File: src/rtl/dma_wr_drain.sv
// dma_wr_drain: drains one burst per command from the ping-pong data cache
// onto the AXI4 write-data channel and returns consumed byte counts.
//
// Ports:
//   CLOCK, RESETN                  clock, asynchronous active-low reset
//   start/start_sel/start_addr/
//   start_beats/last_strb          burst command (sampled in IDLE only)
//   busy, done                     burst in progress / one-cycle completion pulse
//   cache_rd_sel/addr/data         cache read port (combinational read data)
//   cache_dec, cache_dec_bytes     fill-level decrement strobe and byte count
//   WDATA/WSTRB/WLAST/WVALID/WREADY AXI4 W channel
//   abort                          only with DMA_WR_DRAIN_ABORT_EN: remaining
//                                  beats are issued zero-filled without cache reads
module dma_wr_drain #(
    parameter  int unsigned DATA_BYTES  = 8,
    parameter  int unsigned CACHE_DEPTH = 16,
    parameter  int unsigned MAX_BURST   = 16,
    localparam int unsigned DW = DATA_BYTES * 8,
    localparam int unsigned AW = $clog2(CACHE_DEPTH),
    localparam int unsigned BW = $clog2(MAX_BURST + 1),
    localparam int unsigned CW = $clog2(DATA_BYTES) + 1
) (
    input  logic                  CLOCK,
    input  logic                  RESETN,
    input  logic                  start,
    input  logic                  start_sel,
    input  logic [AW-1:0]         start_addr,
    input  logic [BW-1:0]         start_beats,
    input  logic [DATA_BYTES-1:0] last_strb,
    output logic                  busy,
    output logic                  done,
    output logic                  cache_rd_sel,
    output logic [AW-1:0]         cache_rd_addr,
    input  logic [DW-1:0]         cache_rd_data,
    output logic                  cache_dec,
    output logic [CW-1:0]         cache_dec_bytes,
    output logic [DW-1:0]         WDATA,
    output logic [DATA_BYTES-1:0] WSTRB,
    output logic                  WLAST,
    output logic                  WVALID,
`ifdef DMA_WR_DRAIN_ABORT_EN
    input  logic                  abort,
`endif
    input  logic                  WREADY
);

    typedef enum logic [1:0] {S_IDLE, S_FETCH, S_STREAM, S_DONE} state_e;

    state_e                state_q, state_d;
    logic                  sel_q, sel_d;
    logic [AW-1:0]         addr_q, addr_d;
    logic [BW-1:0]         beats_q, beats_d;
    logic [DATA_BYTES-1:0] lstrb_q, lstrb_d;
    logic [DW-1:0]         wdata_q, wdata_d;
    logic [DATA_BYTES-1:0] wstrb_q, wstrb_d;
    logic                  wlast_q, wlast_d;
    logic                  wvalid_q, wvalid_d;
    logic                  busy_q, busy_d;
    logic                  done_q, done_d;
    logic                  fetch_c;
    logic                  zero_fill_c;
    logic [DATA_BYTES-1:0] beat_strb_c;

    function automatic logic [CW-1:0] popcount(input logic [DATA_BYTES-1:0] s);
        logic [CW-1:0] n;
        n = '0;
        for (int i = 0; i < int'(DATA_BYTES); i++) n = n + CW'(s[i]);
        return n;
    endfunction

`ifdef DMA_WR_DRAIN_ABORT_EN
    logic abort_q, abort_d;
    // Abort is registered, so a beat already being fetched in the abort cycle stays real.
    assign zero_fill_c = abort_q;
`else
    assign zero_fill_c = 1'b0;
`endif

    // Strobe of the beat being fetched: only the final beat uses last_strb.
    assign beat_strb_c = (beats_q == BW'(1)) ? lstrb_q : '1;

    assign cache_rd_sel    = sel_q;
    assign cache_rd_addr   = addr_q;
    assign cache_dec       = fetch_c & ~zero_fill_c;
    assign cache_dec_bytes = cache_dec ? popcount(beat_strb_c) : '0;

    assign WDATA  = wdata_q;
    assign WSTRB  = wstrb_q;
    assign WLAST  = wlast_q;
    assign WVALID = wvalid_q;
    assign busy   = busy_q;
    assign done   = done_q;

    // Next-state and datapath control.
    always_comb begin
        state_d  = state_q;
        sel_d    = sel_q;
        addr_d   = addr_q;
        beats_d  = beats_q;
        lstrb_d  = lstrb_q;
        wdata_d  = wdata_q;
        wstrb_d  = wstrb_q;
        wlast_d  = wlast_q;
        wvalid_d = wvalid_q;
        fetch_c  = 1'b0;
`ifdef DMA_WR_DRAIN_ABORT_EN
        abort_d  = abort_q;
`endif

        case (state_q)
            S_IDLE: begin
                if (start) begin
                    sel_d   = start_sel;
                    addr_d  = start_addr;
                    beats_d = start_beats;
                    lstrb_d = last_strb;
`ifdef DMA_WR_DRAIN_ABORT_EN
                    abort_d = 1'b0;
`endif
                    state_d = (start_beats != '0) ? S_FETCH : S_DONE;
                end
            end
            S_FETCH: begin
                fetch_c = 1'b1;
                state_d = S_STREAM;
            end
            S_STREAM: begin
                // WVALID is always high here; a handshake either ends or refills.
                if (WREADY) begin
                    if (wlast_q) begin
                        wvalid_d = 1'b0;
                        wlast_d  = 1'b0;
                        wstrb_d  = '0;
                        wdata_d  = '0;
                        state_d  = S_DONE;
                    end else begin
                        fetch_c = 1'b1;
                    end
                end
            end
            S_DONE: begin
                state_d = S_IDLE;
            end
            default: state_d = S_IDLE;
        endcase

`ifdef DMA_WR_DRAIN_ABORT_EN
        if ((state_q == S_FETCH || state_q == S_STREAM) && abort) abort_d = 1'b1;
`endif

        if (fetch_c) begin
            wdata_d  = zero_fill_c ? '0 : cache_rd_data;
            wstrb_d  = zero_fill_c ? '0 : beat_strb_c;
            wlast_d  = (beats_q == BW'(1));
            wvalid_d = 1'b1;
            addr_d   = addr_q + AW'(1);
            beats_d  = beats_q - BW'(1);
        end

        busy_d = (state_d == S_FETCH) || (state_d == S_STREAM);
        done_d = (state_d == S_DONE);
    end

    // State and output registers.
    always_ff @(posedge CLOCK or negedge RESETN) begin
        if (!RESETN) begin
            state_q  <= S_IDLE;
            sel_q    <= 1'b0;
            addr_q   <= '0;
            beats_q  <= '0;
            lstrb_q  <= '0;
            wdata_q  <= '0;
            wstrb_q  <= '0;
            wlast_q  <= 1'b0;
            wvalid_q <= 1'b0;
            busy_q   <= 1'b0;
            done_q   <= 1'b0;
`ifdef DMA_WR_DRAIN_ABORT_EN
            abort_q  <= 1'b0;
`endif
        end else begin
            state_q  <= state_d;
            sel_q    <= sel_d;
            addr_q   <= addr_d;
            beats_q  <= beats_d;
            lstrb_q  <= lstrb_d;
            wdata_q  <= wdata_d;
            wstrb_q  <= wstrb_d;
            wlast_q  <= wlast_d;
            wvalid_q <= wvalid_d;
            busy_q   <= busy_d;
            done_q   <= done_d;
`ifdef DMA_WR_DRAIN_ABORT_EN
            abort_q  <= abort_d;
`endif
        end
    end

endmodule
File: config.mk
export PLATFORM = ihp-sg13g2
export DESIGN_NAME = dma_wr_drain
export DESIGN_NICKNAME = d
export VERILOG_FILES = /design/src/rtl/dma_wr_drain.sv
export SDC_FILE = /design/constraint.sdc
export NUM_CORES = 1
export LEC_CHECK = 0
export BUFFER_PORTS_ARGS = -buffer_cell sg13g2_buf_2
export CAP_MARGIN = 30
export CORE_ASPECT_RATIO = 0.6
export CORE_MARGIN = 20
export CORE_UTILIZATION = 50
export CTS_CLUSTER_SIZE = 4
export DETAILED_ROUTE_END_ITERATION = 16
export GPL_ROUTABILITY_DRIVEN = 0
export PLACE_DENSITY = 0.82
export SLEW_MARGIN = 25
export SYNTH_ARGS = -nofsm -noshare
export SYNTH_HDL_FRONTEND = slang
export SYNTH_SLANG_ARGS = --single-unit
File: constraint.sdc
create_clock -name CLOCK -period 1.37 [get_ports CLOCK]
set_input_delay 0 -clock CLOCK [delete_from_list [all_inputs] [get_ports CLOCK]]
set_output_delay 0 -clock CLOCK [all_outputs]
set_load 0.02 [all_outputs]
==> out/summary.txt, run 1 <==
synth unique cells - 24
Vias/cell - 6.03
pwr dens - 1190 nW/um^2
Detailed Place HPWL - 15200 um
fill cell count - 477
total die area - 26400 um^2
# diodes - 0
max-fanout violation count - 1
Worst Tran Pin Value - 0.285 ns
Synth Area per Inst - 18.5 um^2
synthesized instance count - 399
Overall Global Routing Usage - 0.111
Area Overhead vs Synth - 57.4%
CTS buffer count - 17
Reg-to-Reg Start - state_q[0]$_DFF_PN0_
Min-Delay Endpoint - WLAST$_DFFE_PN0P_
core area - 14200 um^2
DR DRC count - 0
IO buf count - 171
final period utilization - 1.19
Final Util - 0.819
Metal3 Track Usage GR - 0.164
Clock Tree Root - buf_8
num ports - 172
R2R Setup Slk - 0.13 ns
Design Area, Final - 11600 um^2
Taps Inserted - 0
Seq/Total Area, Yosys - 0.637
Iter 0 DRT Violations - 448
Leak - 286 nW
largest net degree at the start of global routing - 17
Hold Vio Cnt, Final - 0
Max-slew headroom - 0.886
Clk Latency, worst-skew pair - 0.29 ns
Crit path required time - 1.37 ns
Worst Skew - 0.00510 ns
Final Setup Violations - 4
failing checks - fanout limit, setup timing
Final Max Tran Viols - 0
via count - 4364
Syn Std Cell Area - 7390 um^2
post-route setup slack - -0.258 ns
Hold WC Path Type - in2reg
CP arrival - 1.63 ns
vias in the first global route - 4377
worst hold path depth - 6
Placed Cells - 608
first-pass GRT wire length - 32600 um
multi-input combinational cell area - 2160 um^2
# rows - 24
Max Buffers Root-to-Sink - 2
type of origin of the critical path - flip-flop
die width - 197 um
initial antenna violation count - 0
FF+latch count, synth - 96
Metal4 Use GR - 0.00605
FF+latch area - 4710 um^2
Net Count, Synth - 485
die height - 134 um
clock sinks - 96
MaxCap Viol Count - 0
Initial Util - 0.520
max frequency - 614 MHz
reg2reg path depth - 8
RSZ-0062 raised after global routing - true
status - complete, but fails checks
grt Metal2 use - 0.290
Post-Layout Cell Count - 724
CTS tree - built
HP Start - WREADY
Post-Route WL - 22100 um
Area after DPL - 9280 um^2
Worst Path Max Fanout - 4
Setup crit start - lstrb_q[3]$_DFFE_PN0P_
Setup CP Type - reg2out
Setup TNS Final - -0.613 ns
Peak VDD IR - 14.3 mV
element type at the critical path end - primary output
min Tclk post-route - 1.63 ns
YS warnings - 1
reg2reg end - WDATA[36]$_DFFE_PN0P_
routed length per instance - 30.6 um
nets - 812
clock-pin transition on the worst setup and hold timing paths - 0.03 ns
GRT busiest layer - Metal2
Final ANT Viol Nets - 0
DR pass1 iterations - 4
Max H-tree Level - 4
total grt overflow - 0
share of cells above drive strength 1 - 0.311
==> sequential cells by signal, indices dropped and copies added, names as in the netlist <==
register       flops
cache_rd_sel       1
WLAST              1
WDATA             64
WSTRB              8
state_q            2
WVALID             1
lstrb_q            8
beats_q            5
done               1
busy               1
cache_rd_addr      4
==> Yosys cell counts <==
library cell  instances  area share
buf_1                19       0.019
nand2b_1              2      0.0025
a21oi_1              13       0.016
a22oi_1              67       0.098
nand4_1               2      0.0029
nand2_1              30       0.029
nor4_1                5      0.0074
a21o_1                2      0.0034
xnor2_1               9       0.018
nor3_1                7      0.0086
nand3_1               1      0.0012
and3_1                4      0.0069
nor4_2                1      0.0029
dfrbpq_1             96        0.64
inv_1                76       0.056
o21ai_1              22       0.027
nor2_1               17       0.017
mux2_1                7       0.017
buf_2                 4      0.0049
mux2_2                2      0.0054
nor2b_1               3      0.0037
nand3b_1              2      0.0034
and2_1                4      0.0049
a221oi_1              4      0.0079
==> kinds of logic after synthesis <==
family | Yosys count | synth area share
AND/OR/NAND/NOR | 78 | 0.0906
XOR/XNOR | 9 | 0.0177
buffers and inverters | 99 | 0.0796
multiplexers | 9 | 0.0226
AO/OA/AOI/OAI | 108 | 0.153
flip-flops | 96 | 0.637
==> area by class of cell <==
type	instances	area share
Timing Repair Buffer	331	0.309
Inverter	76	0.0359
Multi-Input combinational cell	204	0.186
Clock buffer	17	0.0644
Sequential cell	96	0.405
==> critical path, stage by stage, from the launching register on <==
cell	delay (ns)
dfrbpq_2	0.20
xnor2_1	0.11
xnor2_1	0.16
xnor2_1	0.14
buf_1	0.11
xnor2_1	0.09
nor4_2	0.11
o21ai_1	0.09
a221oi_1	0.17
buf_2	0.14
==> layer usage <==
| metal | vias to the layer above | routed length (um) |
|---|---|---|
| Metal2 | 2061 | 11500 |
| Metal4 | 0 | 1270 |
| Metal5 | - | 0 |
| Metal1 | 2081 | - |
| Metal3 | 222 | 9380 |
==> cell usage in the layout (no fill, tap or decap) <==
cell type      synthesis  final
mux2_1                 7      7
dfrbpq_2               0      6
a21oi_1               13     12
a221oi_1               4      4
nand4_1                2      2
inv_1                 76     74
buf_4                  0      1
nor2_1                17     15
nor4_1                 5      3
nor2_2                 0      2
o21ai_1               22     22
a22oi_1               67     67
nor4_2                 1      3
and2_1                 4      4
buf_1                 19     59
dlygate4sd3_1          0     85
a21o_1                 2      2
xnor2_1                9      9
nand3_1                1      1
mux2_2                 2      2
nand3b_1               2      2
dfrbpq_1              96     90
nand2_1               30     27
a21oi_2                0      1
buf_16                 0     16
and3_1                 4      4
nand2b_1               2      2
nor2b_1                3      3
nand2_2                0      3
nor3_1                 7      5
nor3_2                 0      2
inv_2                  0      2
buf_8                  0      6
buf_2                  4    181
==> per-stage QoR <==
step	hold slack [ns]	worst slack, ns	total power, mW
floorplan	0.0956	0.0994	8.61
global placement	0.169	0.102	10.3
detailed placement	0.180	-0.157	10.6
CTS	0.203	-0.214	13.5
global route	0.234	-0.355	14.4
finish	0.210	-0.258	13.8
==> timing repair <==
item,CTS,global route
setup buffers,8,6
hold buffers,85,0
setup endpoints to repair,42,10
pin swaps,4,3
endpoints found under the hold margin,88,0
gates resized for setup,16,10
==> power breakdown <==
group	internal [mW]	switching, mW	total, mW
Combinational	2.06	2.88	4.94
Clock	1.75	0.794	2.54
Sequential	5.68	0.638	6.31
==> worst max-delay path by stage <==
stage / endpoint / slack (ns) / cells after the start
4_1_cts: cache_dec_bytes[2] / -0.21 / 9
5_1_grt: cache_dec_bytes[2] / -0.35 / 9
3_5_place_dp: WSTRB[6]$_DFFE_PN0P_ / -0.16 / 9
6_report: cache_dec_bytes[2] / -0.26 / 9
2_1_floorplan: cache_dec_bytes[2] / 0.1 / 7
3_3_place_gp: cache_dec_bytes[2] / 0.10 / 7
No activity file was read; power rests on OpenSTA's default activity.
==> run 2: changes to the inputs <==
CELL_PAD_IN_SITES_DETAIL_PLACEMENT = 0   (was default)
CELL_PAD_IN_SITES_GLOBAL_PLACEMENT = 1   (was default)
CORE_UTILIZATION = 39   (was 50)
PLACE_DENSITY = default   (was 0.82)
PLACE_DENSITY_LB_ADDON = 0.1   (was default)
==> run 2 against run 1 <==
The flow still finishes with violations (fanout limit, setup timing). Total power shrank 2.6%. Combinational power down 5.3%. Clock power hardly changed.
==> out/summary.txt, run 2 (same netlist as run 1, synthesis figures left out) <==
status - complete, but fails checks
failing checks - fanout limit, setup timing
DR DRC count - 0 (unchanged)
Hold Vio Cnt, Final - 0 (unchanged)
core area - 18100 um^2 (+27%)
commonest cells after routing, fill and taps aside - 182 x buf_2, 92 x dfrbpq_1, 85 x dlygate4sd3_1
Post-Route WL - 19400 um (-12%)
first-pass GRT wire length - 29400 um (-9.8%)
Peak VDD IR - 12.3 mV (-14%)
Overall Global Routing Usage - 0.0806 (-0.0300)
Sw Pwr - 4.00 mW (-7.4%)
max FFs per register - 64 (unchanged)
Crit path max-delay family - XOR/XNOR gates
Clk Latency, worst-skew pair - 0.29 ns (about the same)
Max-slew headroom - 0.901 (+0.0151)
Setup CP Type - reg2out
Critical Path, Cell by Cell - xnor2_1 > xnor2_1 > xnor2_1 > buf_1 > nor4_2 > a21o_1 > o21ai_1 > a221oi_1 > buf_2
Clock Tree Root - buf_8
Max H-tree Level - 4 (unchanged)
largest net degree at the start of global routing - 17 (unchanged)
Crit path required time - 1.37 ns (about the same)
max-fanout violation count - 1 (unchanged)
pre-CTS setup slack - 0.0625 ns (+0.220 ns)
final period utilization - 1.15 (-0.0380)
clock-pin transition on the worst setup and hold timing paths - 0.03 ns (about the same)
Taps Inserted - 0 (unchanged)
max frequency - 635 MHz (+3.3%)
post-route setup slack - -0.206 ns (+0.0521 ns)
Flop pwr share - 0.462 (+0.004)
routed length per instance - 26.8 um (-12%)
via count - 3938 (-9.8%)
IO buf count - 171 (unchanged)
Logic pwr share - 0.348 (-0.010)
Sw Ratio - 0.297 (-0.0154)
worst hold path depth - 4 (-2)
Hold WC Path Type - in2reg
MaxCap Viol Count - 0 (unchanged)
reg2reg path depth - 7 (-1)
Final Max Tran Viols - 0 (unchanged)
Clock Power Share - 0.190 (+0.006)
Final Util - 0.643 (-0.176)
Area Overhead vs Synth - 57.4% (about the same)
pwr dens - 1150 nW/um^2 (-2.6%)
clock sinks - 96 (unchanged)
share of cells above drive strength 1 - 0.308 (-0.00276)
initial antenna violation count - 0 (unchanged)
Iter 0 DRT Violations - 189 (-58%)
vias in the first global route - 4354 (-0.53%)
Worst Tran Pin Value - 0.248 ns (-0.0378 ns)
nets - 812 (unchanged)
type of origin of the critical path - flip-flop
num ports - 172 (unchanged)
Vias/cell - 5.44 (-9.8%)
CTS tree - built
Max Buffers Root-to-Sink - 2 (unchanged)
Final Setup Violations - 3 (-1)
CP max stage delay - 0.19 ns (about the same)
Worst Path Max Fanout - 3 (-1)
DR pass1 iterations - 4 (unchanged)
Initial Util - 0.409 (-0.112)
Most Frequent Cell on Critical Path - xnor2_1
internal power - 9.44 mW (-0.43%)
total grt overflow - 0 (unchanged)
die height - 147 um (+9.3%)
buffers plus inverters on the worst setup path - 2 (unchanged)
total die area - 31900 um^2 (+21%)
min Tclk post-route - 1.58 ns (-0.0521 ns)
Worst Skew - 0.00260 ns (-0.00250 ns)
# rows - 27 (+13%)
critical path depth - 9 (unchanged)
Leak - 506 nW (+77%)
CTS buffer count - 17 (unchanged)
Crit-path slowest cell - dfrbpq_2
element type at the critical path end - primary output
fill cell count - 891 (+87%)
Final ANT Viol Nets - 0 (unchanged)
most common cell after layout, fill and taps aside - buf_2
CP arrival - 1.58 ns (-0.05 ns)
# diodes - 0 (unchanged)
Detailed Place HPWL - 14600 um (-3.6%)
RSZ-0062 raised after global routing - true
die width - 218 um (+11%)
-- run 2: final cells by class --
class	count	area (um^2)	area share
Clock buffer	17	749	0.0644
Multi-Input combinational cell	204	2150	0.185
Sequential cell	96	4710	0.405
Inverter	76	419	0.0360
Timing Repair Buffer	331	3610	0.310
-- run 2: worst paths after layout --
check	start	to	slack [ns]
setup / recovery	lstrb_q[3]$_DFFE_PN0P_	cache_dec_bytes[2]	-0.21
hold / removal	start_addr[0]	cache_rd_addr[0]$_DFFE_PN0P_	0.26
setup reg to reg	state_q[1]$_DFF_PN0_	beats_q[4]$_DFFE_PN0P_	0.12
hold reg to reg	WSTRB[2]$_DFFE_PN0P_	WSTRB[2]$_DFFE_PN0P_	0.28
max in group asynchronous	RESETN	cache_rd_addr[1]$_DFFE_PN0P_	0.50
min in group asynchronous	RESETN	WDATA[9]$_DFFE_PN0P_	0.31
-- run 2: timing repair --
action                                  in CTS  in global routing
resized for setup                           11                  4
hold buffers                                85                  0
setup buffers                                5                 11
hold endpoints to repair                    88                  0
pin swaps                                    8                  8
endpoints found under the setup margin       5                  9
-- run 2: through the flow --
step / setup TNS, ns / instance area, um^2 / std cells / hold WS (ns) / power [mW]
floorplan: 0 / 7390 / 399 / 0.0956 / 8.61
global placement: 0 / 9320 / 607 / 0.174 / 10.5
detailed placement: 0 / 9320 / 607 / 0.171 / 10.6
CTS: -0.527 / 11500 / 713 / 0.237 / 13.4
global route: -0.900 / 11600 / 724 / 0.244 / 14.2
finish: -0.441 / 11600 / 724 / 0.261 / 13.4
-- run 2: power by group through the flow --
stage	registers (mW)	clock network (mW)	logic, mW
3_5_place_dp	6.21	0	4.35
4_1_cts	6.21	2.59	4.61
2_1_floorplan	6.72	0	1.89
3_3_place_gp	6.19	0	4.28
5_1_grt	6.31	2.68	5.16
6_report	6.20	2.55	4.68
-- run 2: worst register-to-register path, stage by stage (launching register included) --
cell,delay [ns]
dfrbpq_1,0.23
nand2_1,0.09
nor3_1,0.12
nor2_2,0.10
nor4_1,0.18
nor2b_1,0.16
mux2_1,0.18
a21oi_1,0.06
-- run 2: layer usage --
metal | share of wire | GRT usage | wire length, um
Metal2 | 0.52 | 0.188 | 10000
Metal3 | 0.48 | 0.140 | 9250
Metal4 | 0.0071 | 0 | 138
Metal5 | 0 | 0 | 0
==> run 3: changes to the inputs <==
SKIP_CTS_REPAIR_TIMING = 1   (was default)
==> run 3 against run 2 <==
The run still ends with fanout limit, setup timing unresolved. Register-to-register slack about the same. Count of clock-buffer cells in the layout unchanged. Wire length down 0.58%. First-iteration DRC count up 19%. Sequential power about the same. Maximum frequency down 3.3%. Sequential cell count unchanged. Worst hold slack worse by 0.0017 ns. Non-clock buffer count unchanged. Clock power about the same. Critical path type unchanged.
==> out/summary.txt, run 3 (same netlist as run 1, synthesis figures left out) <==
CP max stage delay - 0.20 ns (about the same)
Max-slew headroom - 0.901 (about the same)
most common cell after layout, fill and taps aside - buf_2
routed length per instance - 26.6 um (-0.58%)
commonest cells after routing, fill and taps aside - 185 x buf_2, 92 x dfrbpq_1, 85 x dlygate4sd3_1
worst hold path depth - 4 (unchanged)
# diodes - 0 (unchanged)
element type at the critical path end - primary output
Final Setup Violations - 4 (+1)
type of origin of the critical path - flip-flop
Final Max Tran Viols - 0 (unchanged)
CTS tree - built
share of cells above drive strength 1 - 0.311 (+0.00276)
reg2reg end - beats_q[4]$_DFFE_PN0P_
HP Start - start_addr[0]
CTS buffer count - 17 (unchanged)
Reg-to-Reg Start - state_q[1]$_DFF_PN0_
first-pass GRT wire length - 27000 um (-8.0%)
DR pass1 iterations - 4 (unchanged)
post-route setup slack - -0.260 ns (-0.0544 ns)
Max Buffers Root-to-Sink - 2 (unchanged)
Area Overhead vs Synth - 57.4% (about the same)
IO buf count - 171 (unchanged)
pwr dens - 1160 nW/um^2 (+0.20%)
Final Util - 0.643 (about the same)
vias in the first global route - 3944 (-9.4%)
Taps Inserted - 0 (unchanged)
Peak VDD IR - 12.3 mV (-0.38%)
failing checks - fanout limit, setup timing
Worst Skew - 0.00234 ns (-0.000251 ns)
Crit path max-delay family - XOR/XNOR gates
Post-Layout Cell Count - 724 (unchanged)
Post-Route WL - 19300 um (-0.58%)
largest net degree at the start of global routing - 17 (unchanged)
total die area - 31900 um^2 (unchanged)
Final ANT Viol Nets - 0 (unchanged)
Clock Tree Root - buf_8
Design Area, Final - 11600 um^2 (about the same)
Max H-tree Level - 4 (unchanged)
max-fanout violation count - 1 (unchanged)
Most Frequent Cell on Critical Path - xnor2_1
Critical Path, Cell by Cell - xnor2_1 > xnor2_1 > xnor2_1 > xnor2_1 > nor4_2 > o21ai_1 > a221oi_1 > buf_2
die height - 147 um (unchanged)
Worst Tran Pin Value - 0.249 ns (+0.00115 ns)
RSZ-0062 raised after global routing - true
Worst Path Max Fanout - 4 (+1)
max frequency - 614 MHz (-3.3%)
clock sinks - 96 (unchanged)
num ports - 172 (unchanged)
Vias/cell - 5.46 (+0.33%)
Setup CP Type - reg2out
Overall Global Routing Usage - 0.0750 (-0.00558)
Placed Cells - 607 (unchanged)
max FFs per register - 64 (unchanged)
clock-pin transition on the worst setup and hold timing paths - 0.03 ns (about the same)
Hold Vio Cnt, Final - 0 (unchanged)
Leak - 506 nW (about the same)
via count - 3951 (+0.33%)
status - complete, but fails checks
Crit path required time - 1.37 ns (about the same)
Initial Util - 0.409 (unchanged)
total power - 13.5 mW (+0.16%)
DR DRC count - 0 (unchanged)
reg2reg path depth - 7 (unchanged)
Clk Latency, worst-skew pair - 0.29 ns (about the same)
Min-Delay Endpoint - cache_rd_addr[0]$_DFFE_PN0P_
Crit-path slowest cell - dfrbpq_2
core area - 18100 um^2 (unchanged)
Setup TNS Final - -0.587 ns (-0.146 ns)
CP arrival - 1.63 ns (+0.05 ns)
# rows - 27 (unchanged)
final period utilization - 1.19 (+0.0397)
die width - 218 um (unchanged)
min Tclk post-route - 1.63 ns (+0.0544 ns)
initial antenna violation count - 0 (unchanged)
R2R Setup Slk - 0.13 ns (about the same)
MaxCap Viol Count - 0 (unchanged)
Iter 0 DRT Violations - 225 (+19%)
buffers plus inverters on the worst setup path - 1 (-1)
Hold WC Path Type - in2reg
nets - 812 (unchanged)
total grt overflow - 0 (unchanged)
Area after DPL - 9320 um^2 (unchanged)
Detailed Place HPWL - 14600 um (unchanged)
## run 3: worst max-delay path by stage
stage,slack [ns],cells past startpoint,from,endpoint
floorplan,0.1,7,lstrb_q[3]$_DFFE_PN0P_,cache_dec_bytes[2]
global placement,0.08,9,lstrb_q[5]$_DFFE_PN0P_,cache_dec_bytes[1]
finish,-0.26,8,lstrb_q[5]$_DFFE_PN0P_,cache_dec_bytes[2]
detailed placement,0.06,9,lstrb_q[5]$_DFFE_PN0P_,cache_dec_bytes[1]
global route,-0.36,8,lstrb_q[5]$_DFFE_PN0P_,cache_dec_bytes[2]
CTS,-0.27,9,lstrb_q[5]$_DFFE_PN0P_,cache_dec_bytes[1]
## run 3: per-layer routing
metal,global-route usage,vias to the layer above,wire length (um)
Metal1,-,2078,-
Metal2,0.166,1828,9740
Metal3,0.137,45,9240
Metal4,0,0,292
Metal5,0,-,0
## run 3: final cells by class
cell class                      count  area (um^2)
Clock buffer                       17          749
Fill cell                         892         6450
Inverter                           76          419
Multi-Input combinational cell    204         2140
Sequential cell                    96         4710
Timing Repair Buffer              331         3610
## run 3: stage by stage
step,hold slack [ns],setup slack [ns]
global route,0.245,-0.359
detailed placement,0.171,0.0625
finish,0.259,-0.260
floorplan,0.0956,0.0994
global placement,0.174,0.0773
CTS,-0.140,-0.271
## run 3: worst reg2reg max path, delay by kind of cell (launching register included)
kind / cells / stage delay [ns]
muxes: 1 / 0.18
and+or+nand+nor: 5 / 0.65
DFF: 1 / 0.23
AOI/OAI and AO/OA: 1 / 0.06
## run 3: power breakdown
| part | total (mW) | switching, mW | internal, mW |
|---|---|---|---|
| clock network | 2.55 | 0.805 | 1.74 |
| registers | 6.21 | 0.537 | 5.67 |
| logic | 4.70 | 2.65 | 2.05 |
